==> config.mk <==
export PLATFORM = asap7
export DESIGN_NAME = paddle_controller
export DESIGN_NICKNAME = d
export VERILOG_FILES = /design/src/rtl/paddle_controller.sv
export SDC_FILE = /design/constraint.sdc
export NUM_CORES = 1
export LEC_CHECK = 0
export BUFFER_PORTS_ARGS = -buffer_cell BUFx2_ASAP7_75t_R
export CAP_MARGIN = 20
export CELL_PAD_IN_SITES_DETAIL_PLACEMENT = 1
export CELL_PAD_IN_SITES_GLOBAL_PLACEMENT = 2
export CORE_MARGIN = 1
export CORE_UTILIZATION = 39
export CORNER = TC
export DETAILED_ROUTE_END_ITERATION = 12
export GPL_TIMING_DRIVEN = 0
export PLACE_DENSITY_LB_ADDON = 0.12
export SLEW_MARGIN = 20
export SYNTH_ARGS = -nofsm -noshare
export SYNTH_HDL_FRONTEND = slang
export SYNTH_SLANG_ARGS = --single-unit
==> constraint.sdc <==
# times in ps, capacitances in fF
create_clock -name clk -period 565 [get_ports clk]
set_clock_uncertainty 15 [all_clocks]
set_input_delay 56.5 -clock clk [delete_from_list [all_inputs] [get_ports clk]]
set_output_delay 56.5 -clock clk [all_outputs]
set_load 5 [all_outputs]
==> src/rtl/paddle_controller.sv <==
// paddle_controller: per-frame paddle centre from synchronised, debounced buttons; define PADDLE_ACCEL_EN for the IDLE/ACCEL/CRUISE speed ramp
module paddle_controller #(
  parameter int PADDLE_WIDTH    = 99,
  parameter int SCREEN_WIDTH    = 640,
  parameter int X_RESET         = 320,
  parameter int SPEED_MIN       = 2,
  parameter int SPEED_MAX       = 8,
  parameter int ACCEL_FRAMES    = 4,
  parameter int DEBOUNCE_FRAMES = 3
) (
  input  logic       clk,
  input  logic       reset,
  input  logic       frame_tick,
  input  logic       btn_left,
  input  logic       btn_right,
  input  logic       lock,
  output logic [9:0] x,
  output logic       at_edge,
  output logic       moving
);
  localparam int X_MIN = PADDLE_WIDTH / 2;
  localparam int X_MAX = SCREEN_WIDTH - (PADDLE_WIDTH + 1) / 2;
  localparam int CW = $clog2((DEBOUNCE_FRAMES > ACCEL_FRAMES ? DEBOUNCE_FRAMES : ACCEL_FRAMES) + 1);
  localparam int SW = $clog2((SPEED_MAX > SPEED_MIN ? SPEED_MAX : SPEED_MIN) + 1);
  localparam logic signed [10:0] LO = 11'(X_MIN);
  localparam logic signed [10:0] HI = 11'(X_MAX);

  typedef enum logic [1:0] {IDLE, ACCEL, CRUISE} state_t;

  state_t             state_q, state_d;
  logic [1:0]         meta_q, sync_q;
  logic [1:0]         db_q, db_d;
  logic [1:0][CW-1:0] cnt_q, cnt_d;
  logic [9:0]         x_q, x_d;
  logic               dir_q, dir_d;
  logic [SW-1:0]      step;
  logic signed [10:0] sum;
  logic               go, right, mv;
`ifdef PADDLE_ACCEL_EN
  logic [SW-1:0]      speed_q, speed_d;
  logic [CW-1:0]      acc_q, acc_d;
`endif

  // bit 1 is left, bit 0 is right; exactly one debounced button gives a direction
  assign go      = db_q[1] ^ db_q[0];
  assign right   = db_q[0];
  assign x       = x_q;
  assign at_edge = (x_q == LO[9:0]) || (x_q == HI[9:0]);
  assign moving  = state_q != IDLE;

  // debounce: count ticks where the synchronised button disagrees, flip once the run is long enough
  always_comb begin
    db_d  = db_q;
    cnt_d = cnt_q;
    for (int i = 0; i < 2; i++) begin
      db_d[i]  = db_q[i] ^ (frame_tick && sync_q[i] != db_q[i] && cnt_q[i] == CW'(DEBOUNCE_FRAMES - 1));
      cnt_d[i] = !frame_tick ? cnt_q[i] : (sync_q[i] == db_q[i] || db_d[i] != db_q[i]) ? '0 : cnt_q[i] + 1'b1;
    end
  end

  // speed state machine and clamped move, evaluated once per frame using last frame's debounced buttons
  always_comb begin
    state_d = state_q;
    dir_d   = dir_q;
    mv      = 1'b0;
`ifdef PADDLE_ACCEL_EN
    speed_d = speed_q;
    acc_d   = acc_q;
    step    = speed_q;
`else
    step    = SW'(SPEED_MAX);
`endif
    if (frame_tick) begin
      if (lock || !go) begin
        state_d = IDLE;
`ifdef PADDLE_ACCEL_EN
        speed_d = SW'(SPEED_MIN);
        acc_d   = '0;
`endif
      end else begin
        mv    = 1'b1;
        dir_d = right;
`ifdef PADDLE_ACCEL_EN
        if (state_q == IDLE || right != dir_q) begin
          state_d = ACCEL;
          step    = SW'(SPEED_MIN);
          speed_d = SW'(SPEED_MIN);
          acc_d   = CW'(state_q == IDLE);
        end else if (state_q == ACCEL) begin
          acc_d = acc_q + 1'b1;
          if (acc_d == CW'(ACCEL_FRAMES)) begin
            acc_d   = '0;
            speed_d = speed_q + 1'b1;
            state_d = (speed_d == SW'(SPEED_MAX)) ? CRUISE : ACCEL;
          end
        end
`else
        state_d = CRUISE;
`endif
      end
    end
    sum = $signed({1'b0, x_q}) + (dir_d ? $signed({{(11-SW){1'b0}}, step}) : -$signed({{(11-SW){1'b0}}, step}));
    x_d = !mv ? x_q : (sum < LO) ? LO[9:0] : (sum > HI) ? HI[9:0] : sum[9:0];
  end

  // registers: synchroniser shifts every cycle, the rest only changes through the tick-gated *_d terms
  always_ff @(posedge clk) begin
    if (reset) begin
      meta_q  <= '0;
      sync_q  <= '0;
      db_q    <= '0;
      cnt_q   <= '0;
      x_q     <= 10'(X_RESET);
      dir_q   <= 1'b0;
      state_q <= IDLE;
`ifdef PADDLE_ACCEL_EN
      speed_q <= SW'(SPEED_MIN);
      acc_q   <= '0;
`endif
    end else begin
      meta_q  <= {btn_left, btn_right};
      sync_q  <= meta_q;
      db_q    <= db_d;
      cnt_q   <= cnt_d;
      x_q     <= x_d;
      dir_q   <= dir_d;
      state_q <= state_d;
`ifdef PADDLE_ACCEL_EN
      speed_q <= speed_d;
      acc_q   <= acc_d;
`endif
    end
  end
endmodule

==> asap7_excerpts/config.mk <==
# Some lines of asap7/config.mk
# The design's config.mk overrides what is set with ?=.
export DONT_USE_CELLS          = *x1p*_ASAP7* *xp*_ASAP7*
export DONT_USE_CELLS          += SDF* ICG*
export MIN_ROUTING_LAYER       ?= M2
export MIN_CLK_ROUTING_LAYER   ?= M4
export MAX_ROUTING_LAYER       ?= M7
==> asap7_excerpts/tech.lef <==
# Some lines of asap7/lef/asap7_tech_1x_201209.lef
LAYER M2
  TYPE ROUTING ;
  DIRECTION HORIZONTAL ;
  WIDTH 0.018 ;
  PITCH 0.045 0.036 ;
END M2
LAYER M3
  TYPE ROUTING ;
  DIRECTION VERTICAL ;
  PITCH 0.036 ;
  WIDTH 0.018 ;
END M3
LAYER M4
  TYPE ROUTING ;
  DIRECTION HORIZONTAL ;
  PITCH 0.048 ;
  WIDTH 0.024 ;
END M4
LAYER M5
  TYPE ROUTING ;
  DIRECTION VERTICAL ;
  PITCH 0.048 ;
  WIDTH 0.024 ;
END M5
LAYER M6
  TYPE ROUTING ;
  DIRECTION HORIZONTAL ;
  PITCH 0.064 ;
  WIDTH 0.032 ;
END M6
LAYER M7
  TYPE ROUTING ;
  DIRECTION VERTICAL ;
  PITCH 0.064 ;
  WIDTH 0.032 ;
  TYPE ROUTING ;
  DIRECTION VERTICAL ;
END M7
# Some lines of asap7/lef/asap7sc7p5t_28_R_1x_220121a.lef
SITE asap7sc7p5t
  CLASS CORE ;
  SIZE 0.054 BY 0.270 ;
END asap7sc7p5t
==> asap7_excerpts/setRC.tcl <==
# Some lines of asap7/setRC.tcl
# Resistance in kohm and capacitance in fF, per um of wire. Final timing uses extracted values instead.
set_layer_rc -layer M2 -resistance 4.62311E-02 -capacitance 1.84542E-01
set_layer_rc -layer M3 -resistance 3.63251E-02 -capacitance 1.53955E-01
set_layer_rc -layer M4 -resistance 2.03083E-02 -capacitance 1.89434E-01
set_layer_rc -layer M5 -resistance 1.93005E-02 -capacitance 1.71593E-01
set_layer_rc -layer M6 -resistance 1.18619E-02 -capacitance 1.76146E-01
set_layer_rc -layer M7 -resistance 1.25311E-02 -capacitance 1.47030E-01
set_wire_rc -signal -resistance 3.23151E-02 -capacitance 1.73323E-01
set_wire_rc -clock -resistance 5.13971E-02 -capacitance 1.44549E-01
==> asap7_excerpts/cells.lib <==
/* Excerpt of the cell library that the flow read, with its values unchanged. Cells: for some kinds
   of gate, the type with the most total area after synthesis (run 1). It also covers part of the
   worst setup path after layout (run 1). Some of that path's arcs have their delay table, with only
   the index points near the path's slews and loads. Of an arc's conditions, only those that set its
   delay on the path are kept. All files have the units and conditions of the first. Everything else
   is left out. */
/* asap7/lib/NLDM/asap7sc7p5t_AO_RVT_TT_nldm_211120.lib.gz */
library (asap7sc7p5t_AO_RVT_TT_nldm_211120) {
  delay_model : table_lookup;
  capacitive_load_unit (1,ff);
  leakage_power_unit : "1pW";
  time_unit : "1ps";
  voltage_unit : "1V";
  nom_temperature : 25;
  nom_voltage : 0.7;
  operating_conditions (PVT_0P7V_25C) {
    process : 1;
    temperature : 25;
    voltage : 0.7;
  }
  cell (AO31x2_ASAP7_75t_R) {
    area : 0.23328;
    leakage_power () {
      value : 216.797;
    }
    pin (Y) {
      direction : output;
      function : "(A1 * A2 * A3) + (B)";
    }
    pin (A1) {
      direction : input;
      capacitance : 1.10756;
    }
    pin (A2) {
      direction : input;
      capacitance : 1.03094;
    }
    pin (A3) {
      direction : input;
      capacitance : 1.02065;
    }
    pin (B) {
      direction : input;
      capacitance : 0.911775;
    }
  }
}
/* asap7/lib/NLDM/asap7sc7p5t_INVBUF_RVT_TT_nldm_220122.lib.gz */
library (asap7sc7p5t_INVBUF_RVT_TT_nldm_211120) {
  cell (INVx1_ASAP7_75t_R) {
    area : 0.04374;
    leakage_power () {
      value : 51.1588;
    }
    pin (Y) {
      direction : output;
      function : "!A";
    }
    pin (A) {
      direction : input;
      capacitance : 0.619928;
    }
  }
}
/* asap7/lib/NLDM/asap7sc7p5t_SEQ_RVT_TT_nldm_220123.lib */
library (asap7sc7p5t_SEQ_RVT_TT_nldm_220123) {
  lu_table_template (delay_template_7x7) {
    variable_1 : input_net_transition;
    variable_2 : total_output_net_capacitance;
  }
  cell (DFFHQNx1_ASAP7_75t_R) {
    area : 0.2916;
    leakage_power () {
      value : 229.737;
    }
    pin (QN) {
      direction : output;
      function : "IQN";
      timing () {
        related_pin : "CLK";
        timing_sense : non_unate;
        timing_type : rising_edge;
        cell_rise (delay_template_7x7) {
          index_1 ("20, 40, 80, 160");
          index_2 ("1.44, 2.88, 5.76");
          values ( \
            "56.7494, 64.6866, 77.9935", \
            "62.1524, 70.0953, 83.3979", \
            "69.5804, 77.5282, 90.8352", \
            "79.7006, 87.6505, 100.964" \
          );
        }
      }
    }
    pin (CLK) {
      direction : input;
      capacitance : 0.474736;
    }
    pin (D) {
      direction : input;
      capacitance : 0.558822;
    }
    ff (IQN,IQNN) {
      clocked_on : "CLK";
      next_state : "!D";
    }
  }
}
/* asap7/lib/NLDM/asap7sc7p5t_SIMPLE_RVT_TT_nldm_211120.lib.gz */
library (asap7sc7p5t_SIMPLE_RVT_TT_nldm_211120) {
  lu_table_template (delay_template_7x7_x1) {
    variable_1 : input_net_transition;
    variable_2 : total_output_net_capacitance;
  }
  cell (AND3x1_ASAP7_75t_R) {
    area : 0.08748;
    pin (Y) {
      direction : output;
      function : "(A * B * C)";
      timing () {
        related_pin : "C";
        timing_sense : positive_unate;
        timing_type : combinational;
        cell_fall (delay_template_7x7_x1) {
          index_1 ("20, 40, 80");
          index_2 ("0.72, 1.44, 2.88");
          values ( \
            "20.4921, 23.1757, 28.1149", \
            "25.9776, 28.7748, 33.8401", \
            "33.5416, 36.483, 41.5734" \
          );
        }
      }
    }
    pin (A) {
      direction : input;
      capacitance : 0.589755;
    }
    pin (B) {
      direction : input;
      capacitance : 0.553015;
    }
    pin (C) {
      direction : input;
      capacitance : 0.55229;
    }
  }
  cell (OR4x2_ASAP7_75t_R) {
    area : 0.11664;
    pin (Y) {
      direction : output;
      function : "(A) + (B) + (C) + (D)";
      timing () {
        related_pin : "B";
        timing_sense : positive_unate;
        timing_type : combinational;
        cell_fall (delay_template_7x7_x1) {
          index_1 ("20, 40, 80");
          index_2 ("5.76, 11.52");
          values ( \
            "58.4394, 70.4482", \
            "63.1759, 75.1788", \
            "71.7995, 83.9042" \
          );
        }
      }
    }
    pin (A) {
      direction : input;
      capacitance : 0.594252;
    }
    pin (B) {
      direction : input;
      capacitance : 0.551577;
    }
    pin (C) {
      direction : input;
      capacitance : 0.548324;
    }
    pin (D) {
      direction : input;
      capacitance : 0.565738;
    }
  }
  cell (XNOR2x2_ASAP7_75t_R) {
    area : 0.16038;
    leakage_power () {
      value : 236.537;
    }
    pin (Y) {
      direction : output;
      function : "(A * B) + (!A * !B)";
      timing () {
        related_pin : "B";
        timing_sense : negative_unate;
        timing_type : combinational;
        when : "!A";
        cell_fall (delay_template_7x7_x1) {
          index_1 ("10, 20");
          index_2 ("2.88, 5.76");
          values ( \
            "39.2336, 45.1802", \
            "41.883, 47.8217" \
          );
        }
      }
    }
    pin (A) {
      direction : input;
      capacitance : 0.972655;
    }
    pin (B) {
      direction : input;
      capacitance : 0.940348;
    }
  }
}
======== After elaboration in Yosys (flattened, before gate mapping) ========
Cells that the tools add are included.
Widths: inputs -> output; s select.
storage, ports and cells
  flip-flop bits (word level) ............. 25
  bits in latches ......................... 0
  RAM bits ................................ 0
  bits in read-only memories .............. 0
  input port bits ......................... 6
  output and inout bits ................... 12
  logic and storage cells ................. 46
  memories ................................ 0
operators by class
  add/sub/neg operators ................... 3
  $mul .................................... 0
  div/mod/pow operators ................... 0
  $lt $le $gt $ge ......................... 2
  eq/ne operators ......................... 10
  shift-type cells ........................ 0
  muxes and demuxes ....................... 10
  bitwise gates (word level) .............. 3
  reduce and logical (&&, ||, !) cells .... 10
operator list
  operator              number
  $mux 10               2
  $add 11x11->11        1
  $gt 11x11->1 const B  1
  $lt 11x7->1 const B   1
  $mux 11               1
  $eq 10x10->1 const B  1
  $eq 10x6->1 const B   1
  $add 3x1->3 const B   2
  $eq 3x2->1 const B    2
  $mux 3                2
  $logic_and 1x1->1     4
  $logic_or 1x1->1      4
  $mux 1                4
  $ne 1x1->1            4
  $xor 1x1->1           3
  $eq 1x1->1            2
  $mux 2                1
  $reduce_bool 2->1     1
  $logic_not 1->1       1

======== Longest topological paths before layout ========
Gate-level depths: netlist (run 1).
  depth in word-level cells ............... 10
  mapped depth ............................ 14

======== Worst setup path after synthesis (run 1) ========
OpenSTA, ideal clock, no wires.
  kind .................................... input -> register
  start point ............................. in frame_tick
  end point ............................... reg x_q[0] (netlist: x[0])
  data arrival time ....................... 444.6 ps
  slack ................................... 83.8 ps
  stages on the path ...................... 14
  path buffers ............................ 1
  path through ............................ BUFx12f -> INVx8 -> OR4x2 -> NAND3x2 -> INVx5 -> FAx1 -> OR3x1 -> OR3x1 -> AO31x2 -> OA21x2 -> XNOR2x2 -> OR5x1 -> AO21x1 -> OAI22x1
on the way
  longest elaborated chain between the ends .. 6
  elaborated cells on any way between the ends .. 8
  those cells by class .................... add/sub (1); order compare (2); mux (5)
ends and longest elaborated chain
  what                   RTL line  source
  start, declared        13        input logic frame_tick,
  $mux 1                 73        if (frame_tick) begin
  $mux 11                102       sum = $signed({1'b0, x_q}) + (dir_d ? $signed({{(11-SW){1'b0}}, step}) : -$signed({{(11-SW){1'b0}}, step}));
  $add 11x11->11         102
  $gt 11x11->1           103       x_d = !mv ? x_q : (sum < LO) ? LO[9:0] : (sum > HI) ? HI[9:0] : sum[9:0];
  $mux 10 (2 in series)  103
  end signal, assigned   113       x_q <= 10'(X_RESET);
  end, declared          34        logic [9:0] x_q, x_d;
Parallel ways exist; a longest one is shown, timed or not.
A chain may end at the register's enable or synchronous reset.

======== Final worst setup path (run 1) ========
  start point ............................. reg db_q[1]
  end point ............................... reg x_q[4] (netlist: x[4])
on the way
  longest elaborated chain between the ends .. 10
  elaborated cells on any way between the ends .. 13
  those cells by class .................... add/sub (1); order compare (2); mux (7); bitwise (1); reduce/logical (2)
ends and longest elaborated chain
  what                    RTL line  source
  start, declared         32        logic [1:0] db_q, db_d;
  start signal, assigned  111       db_q <= '0;
  start signal, assigned  123       db_q <= db_d;
  $xor 1x1->1 *           45        assign go = db_q[1] ^ db_q[0];
  $logic_not 1->1 *       74        if (lock || !go) begin
  $logic_or 1x1->1 *      74
  $mux 1                  74
  $mux 1                  73
  $mux 11                 102
  $add 11x11->11          102
  $gt 11x11->1            103
  $mux 10 (2 in series)   103
Every way passes the cells marked *; elsewhere a longest branch is shown, timed or not.

======== The excerpt's cells in the synthesized netlist (run 1) ========
instances and area
  library cell                   number  area (um^2)
  DFFHQNx1                       23      6.707
  XNOR2x2                        10      1.604
  AO31x2                         5       1.166
  INVx1                          21      0.919
  AND3x1                         9       0.787
  OR4x2                          1       0.117
  types not in the excerpt (25)  99      10.775
  total                          168     22.074

======== Cell delays on the worst setup path of the routed design (run 1) ========
Loads are pin plus wire capacitance. Wire resistance can move a delay away from a plain table lookup.
start of the path
  kind .................................... register -> register
  launch clock arrival .................... 50.8 ps
arcs
  library cell  arc      transitions  input wire delay (ps)  input slew (ps)  fanout  load capacitance (fF)  cell delay (ps)  output arrival (ps)
  DFFHQNx1      CLK->QN  rise->rise   0.0                    46.3             3       2.66                   69.9             120.7
  INVx1         A->Y     rise->fall   0.2                    35.6             3       2.13                   19.8             140.7
  OR4x2         B->Y     fall->fall   0.2                    23.1             5       6.93                   61.2             202.1
  NAND3x2       B->Y     fall->rise   0.9                    38.3             9       10.35                  41.9             244.8
  INVx5         A->Y     rise->fall   2.7                    62.3             4       4.18                   15.7             263.3
  FAx1          CI->CON  fall->rise   0.3                    18.9             4       3.04                   41.2             304.8
  OR3x1         C->Y     rise->rise   0.3                    77.3             2       1.67                   33.3             338.4
  OR3x1         C->Y     rise->rise   0.1                    19.1             1       0.98                   20.0             358.6
  AO31x2        B->Y     rise->rise   0.1                    12.6             1       0.87                   23.9             382.6
  OA21x2        B->Y     rise->rise   0.1                    10.9             1       1.68                   23.7             406.3
  XNOR2x2       B->Y     rise->fall   0.3                    14.5             5       4.03                   42.6             449.2
  OR5x1         A->Y     fall->fall   0.3                    21.5             3       2.55                   50.0             499.6
  AND3x1        C->Y     fall->fall   0.2                    30.0             2       2.12                   28.2             528.0
  AOI221x1      B1->Y    fall->rise   0.3                    18.5             1       0.84                   17.2             545.5
at the end point
  data arrival time ....................... 545.6 ps
  data required time ...................... 585.7 ps
  slack ................................... 40.1 ps

==> summary.md, run 1 <==
| Metric | Value |
|---|---|
| Status | complete, no violations |
| Fillers | 377 |
| Post-CTS sizing | 0 |
| DRC | 0 |
| Yosys warns | 1 |
| Peak VDD IR | 1270 uV |
| Post-synth top flop | DFFHQNx1 |
| CP Launch Type | register |
| Hold-fix buffers at CTS | 2 |
| Post-DP Area | 24.8 um2 |
| # diodes | 0 |
| Vias per inst | 6.52 |
| Area Growth Syn to Fin | 16.1% |
| Worst slew margin | 69.6% |
| Die height | 9.52 um |
| Share of layout cells above drive strength 1 | 40.5% |
| Worst Slack Setup Final | 40.1 ps |
| Leakage dissipation | 24.9 nW |
| # H-tree levels | 1 |
| Register area share after synthesis | 30.4% |
| Pre-antenna DRT Iters | 3 |
| I/O pins | 18 |
| Initial Util | 40.6% |
| Min Tclk post-route | 525 ps |
| Async SR Flop Fraction | 0% |
| Cells after Synth | 168 |
| First-pass GRT wire length | 743 um |
| Mean Syn Cell Area | 0.131 um2 |
| Initial DRC count | 22 |
| Ranking of synthesized cells by area | DFFHQNx1 (30%), XNOR2x2 (7.3%), AO31x2 (5.3%) |
| Synth Cell Area | 22.1 um2 |
| Hold Path Class | in2reg |
| Die Width | 9.52 um |
| Most frequent cells after synthesis | DFFHQNx1 (23), INVx1 (21), NOR2x1 (10), XNOR2x2 (10) |
| Largest net degree at the start of global routing | 15 |
| Pre-CTS WS | 47.5 ps |
| Root Driver | BUFx2 |
| CP max FO | 9 |
| CP Capture Type | register |
| Total clock sinks | 23 |
| Max-cap check violation count | 0 |
| Fmax | 1910 MHz |
| Final nets | 198 |
| Routed WL | 452 um |
| Worst EP arrival | 546 ps |
| Synth cell types | 31 |
| Slew @ Worst Pin | 97.3 ps |
| Final instance area | 25.6 um2 |
| Cell taking the most area after synthesis | DFFHQNx1 |
| Period utilisation layout | 92.9% |
| Crit Path Class | reg2reg |
| P per Cell Area | 3970 mW/mm2 |
| Postcts setup bufs | 0 |
| Total negative slack | 0 ps |
| Hold Vio Cnt, Final | 0 |
| Routability-driven placement congestion ratio | 0.546 |
| Setup violators final | 0 |
| Post-route antenna net violation count | 0 |
| Top cell type's share of synthesized area | 30.4% |
| TritonCTS Buffers | 3 |
| Gr usage total | 6.52% |
| Port bufs | 16 |
| Maximum clock path buffer count | 2 |
| RSZ-0062 raised after global routing | false |
| Worst-Skew Late Latency | 51 ps |
| Syn Nets | 175 |
| Top-count cell post-synth | DFFHQNx1 |
| Via count | 1,591 |
| Wirelength per Cell | 1.85 um |
| Vias in the first global route | 1,558 |
| FF+latch count, synth | 23 |
| Overflow left after global routing | 0 |
| Util after Layout | 47.2% |
| Critical Path RT | 586 ps |
| Pins Over Slew Limit | 0 |
| Final HPWL DP | 347 um |
| CTS tree | built |
| Clk slew on worst S/H paths | 46 ps |
| Die area | 90.7 um2 |
| Row count | 27 |
| Core Footprint | 54.3 um2 |
logic make-up (layout without fill, tap and decap cells):
family | after synthesis | in the layout | synth area share [%]
AND/OR/NAND/NOR | 64 | 64 | 28.8
buffers and inverters | 33 | 55 | 9.45
XOR/XNOR | 13 | 13 | 9.45
flip-flops | 23 | 23 | 30.4
AO/OA/AOI/OAI | 34 | 34 | 21.0
adder cells (fa/ha/maj) | 1 | 1 | 0.925
flip-flops by register name, indices dropped and copies added (netlist names):
signal / flops
dir_q: 1
meta_q: 2
state_q: 1
x: 9
db_q: 2
sync_q: 2
cnt_q: 6
worst max-delay path: stages, from the launching register on:
cell and delay (ps):
DFFHQNx1 70, INVx1 20, OR4x2 61, NAND3x2 42, INVx5 16, FAx1 41
OR3x1 33, OR3x1 20, AO31x2 24, OA21x2 24, XNOR2x2 43, OR5x1 50
AND3x1 28, AOI221x1 17
per-layer routing:
metal	track usage, %	wire length (um)
M2	16.1	203
M3	12.1	204
M4	1.56	31
M5	1.87	12
M6	0	0
M7	0	0
layout make-up:
class	instances	area (um2)	area share (%)
inverters	23	1.17	4.55
plain buffers	10	0.919	3.59
well taps	54	1.57	6.15
flip-flops and latches	23	6.71	26.2
multi-input cells	112	13.3	51.8
clock buffers	4	0.656	2.56
repair buffers	18	1.31	5.12
cells in the final DEF, fill, tap and decap left out, drive strengths merged:
cell type  instances
AND2               8
AND3               9
AND4               8
AND5               4
AO21               6
AO22               1
AO221              3
AO31               5
AO32               1
AOI221             2
BUF               32
DFFHQN            23
FA                 1
INV               23
NAND2              4
NAND3              3
NOR2              10
OA21               6
OA211              3
OAI21              5
OAI22              2
OR2                5
OR3                7
OR4                1
OR5                5
XNOR2             10
XOR2               3
through the flow:
| stage | power [mW] | instances | hold slack [ps] |
|---|---|---|---|
| floorplan | 0.0620 | 168 | 33.9 |
| detailed placement | 0.0639 | 238 | 34.9 |
| CTS | 0.102 | 244 | 15.3 |
| global route | 0.104 | 244 | 13.6 |
| finish | 0.102 | 244 | 15.6 |
| global placement | 0.0636 | 238 | 34.2 |
power by group:
part	internal (mW)	leakage [nW]	total [mW]	switching [mW]
Sequential	0.0490	5.06	0.0500	0.00102
Clock	0.0230	0.921	0.0399	0.0168
Combinational	0.00573	18.9	0.0118	0.00607
worst paths after layout:
path | startpoint | end | slack (ps) | cells past startpoint
setup / recovery | db_q[1] | x[4] | 40 | 13
hold / removal | btn_right | meta_q[0] | 16 | 3
hold reg to reg | meta_q[0] | sync_q[0] | 34 | 1
setup reg to reg | db_q[1] | x[4] | 40 | 13
Note: power is estimated with default switching activity, not from simulation.
==> run 2, diff against run 1 <==
--- a/config.mk
+++ b/config.mk
@@ -5,12 +5,13 @@
 export SDC_FILE = /design/constraint.sdc
 export NUM_CORES = 1
 export LEC_CHECK = 0
+export ABC_AREA = 0
 export BUFFER_PORTS_ARGS = -buffer_cell BUFx2_ASAP7_75t_R
 export CAP_MARGIN = 20
-export CELL_PAD_IN_SITES_DETAIL_PLACEMENT = 1
-export CELL_PAD_IN_SITES_GLOBAL_PLACEMENT = 2
+export CELL_PAD_IN_SITES_DETAIL_PLACEMENT = 0
+export CELL_PAD_IN_SITES_GLOBAL_PLACEMENT = 1
 export CORE_MARGIN = 1
-export CORE_UTILIZATION = 39
+export CORE_UTILIZATION = 45
 export CORNER = TC
 export DETAILED_ROUTE_END_ITERATION = 12
 export GPL_TIMING_DRIVEN = 0
==> run 2 against run 1 <==
Effect of this change:
- register-to-register slack gained 11 ps
- total power decreased by 0.60%
- worst hold slack better by 0.69 ps
- highest routed layer unchanged
- global-route usage fell by 0.12 points
- critical path depth is the same
- clock power down 1%
==> summary.md, run 2 (synthesized netlist as in run 1, its figures left out) <==
| Metric | Value |
|---|---|
| Status | complete, no violations |
| Die area | 81.1 um2 |
| Post-DP Area | 24.7 um2 |
| Post-CTS sizing | 0 |
| Hold Vio Cnt, Final | 0 |
| Via count | 1,550 |
| Hold depth | 3 |
| Hold Path Class | in2reg |
| CP Capture Type | register |
| Pre-antenna DRT Iters | 4 |
| Worst flop-to-flop path startpoint | db_q[1] |
| CP Launch Point | db_q[1] |
| Clock share of power | 39.0% |
| Routed WL | 396 um |
| Worst slew margin | 68.0% |
| Port bufs | 16 |
| P per Cell Area | 3960 mW/mm2 |
| Critical Path RT | 586 ps |
| CTS tree | built |
| CP Launch Type | register |
| Initial Util | 46.9% |
| CP max stage cell | DFFHQNx1 |
| Total negative slack | 0 ps |
| Overflow left after global routing | 0 |
| Comb pwr share | 11.5% |
| Row count | 25 |
| Vias in the first global route | 1,474 |
| Setup violators final | 0 |
| Routability-driven placement congestion ratio | 0.514 |
| Die height | 9.00 um |
| Power Internal | 0.0777 mW |
| Leakage dissipation | 24.9 nW |
| Critical path buffers and inverters | 2 |
| Root Driver | BUFx2 |
| Initial DRC count | 23 |
| Most frequent CP cell | OR3x1 |
| Placed cells | 234 |
| Total clock sinks | 23 |
| RSZ-0062 raised after global routing | false |
| Max-cap check violation count | 0 |
| I/O pins | 18 |
| Final HPWL DP | 307 um |
| Commonest non-fill, non-tap cell in the layout | BUFx2 |
| Period utilisation layout | 91.0% |
| Cell depth of the worst flop-to-flop path | 13 |
| Vias per inst | 6.46 |
| Seq pwr share | 49.5% |
| Maximum clock path buffer count | 2 |
| Worst-Skew Late Latency | 52 ps |
| Gr usage total | 6.41% |
| Final instance area | 25.5 um2 |
| Fillers | 272 |
| Footprint of the multi-input gates | 13.3 um2 |
| Sequential cell area | 6.71 um2 |
| CP Depth | 13 |
| CP top delay family | simple AND/OR/NAND/NOR gates |
| NetSw | 0.0233 mW |
| # diodes | 0 |
| # H-tree levels | 1 |
| Sw Ratio | 23.1% |
| Fmax | 1940 MHz |
| Worst EP arrival | 535 ps |
| TritonCTS Buffers | 3 |
| Area Growth Syn to Fin | 15.5% |
| Max FFs per register | 9 |
| CP max FO | 9 |
| Pins Over Slew Limit | 0 |
| DRC | 0 |
| Final nets | 198 |
| Worst Slack Setup Final | 50.7 ps |
| Cells along the critical path | INVx1, OR4x2, NAND3x2, INVx5, FAx1, OR3x1, OR3x1, AO31x2, OA21x2, XNOR2x2, OR5x1, AND3x1, AOI221x1 |
| Clk slew on worst S/H paths | 45 ps |
| First-pass GRT wire length | 646 um |
| Wirelength per Cell | 1.65 um |
| Die Width | 9.00 um |
| Min Tclk post-route | 514 ps |
| Post-route antenna net violation count | 0 |
| Tot Pwr | 0.101 mW |
| Largest net degree at the start of global routing | 15 |
| Max stage delay on crit path | 70 ps |
| Commonest non-fill, non-tap cells in the layout | BUFx2 (30), DFFHQNx1 (23), INVx1 (21) |
| Core Footprint | 47.0 um2 |
| Final Non-Filler Cells | 240 |
| Slew @ Worst Pin | 102 ps |
| Pre-CTS WS | 58.1 ps |
| Peak VDD IR | 1290 uV |
| Crit Path Class | reg2reg |
| Hold Startpoint | btn_left |
| Share of layout cells above drive strength 1 | 40.5% |
==> run 2: area by class of cell <==
class / instances / area share (%)
well taps: 50 / 5.72
multi-input cells: 112 / 52.1
repair buffers: 18 / 5.15
clock buffers: 4 / 2.57
flip-flops and latches: 23 / 26.3
inverters: 23 / 4.57
plain buffers: 10 / 3.60
==> run 2: timing repair <==
item                      CTS  global route
hold buffers                2             0
setup buffers               0             0
hold endpoints to repair    2             0
==> run 2: final timing paths <==
check / slack, ps / end
min reg2reg: 33 / sync_q[0]
min: 16 / meta_q[1]
max reg2reg: 51 / x[4]
max: 51 / x[4]
==> run 2: layer usage <==
metal	wire length [um]	global-route usage, %	part of all wire, %	vias to the layer above
M3	177	12.0	45	105
M6	0	0	0	0
M4	41	2.29	10	13
M1	-	-	-	632
M2	166	15.1	42	800
M7	0	0	0	-
M5	10	1.96	2.5	0
==> run 2: worst min-delay path, stage by stage <==
cell and delay, ps:
BUFx2 15, BUFx2 17, AND2x2 17
==> run 2: power groups by stage <==
stage          combinational [mW]  sequential, mW  clock, mW
6_report                   0.0116          0.0500     0.0394
5_1_grt                    0.0122          0.0501     0.0412
4_1_cts                    0.0117          0.0500     0.0399
3_5_place_dp               0.0114          0.0522          0
3_3_place_gp               0.0114          0.0522          0
2_1_floorplan             0.00987          0.0521          0
==> run 2: metrics by stage <==
stage               util, %  hold slack, ps
finish                 54.2            16.3
global route           54.2            13.0
CTS                    54.2            16.0
detailed placement     52.5            35.0
global placement       52.5            34.3
floorplan                 -            33.9
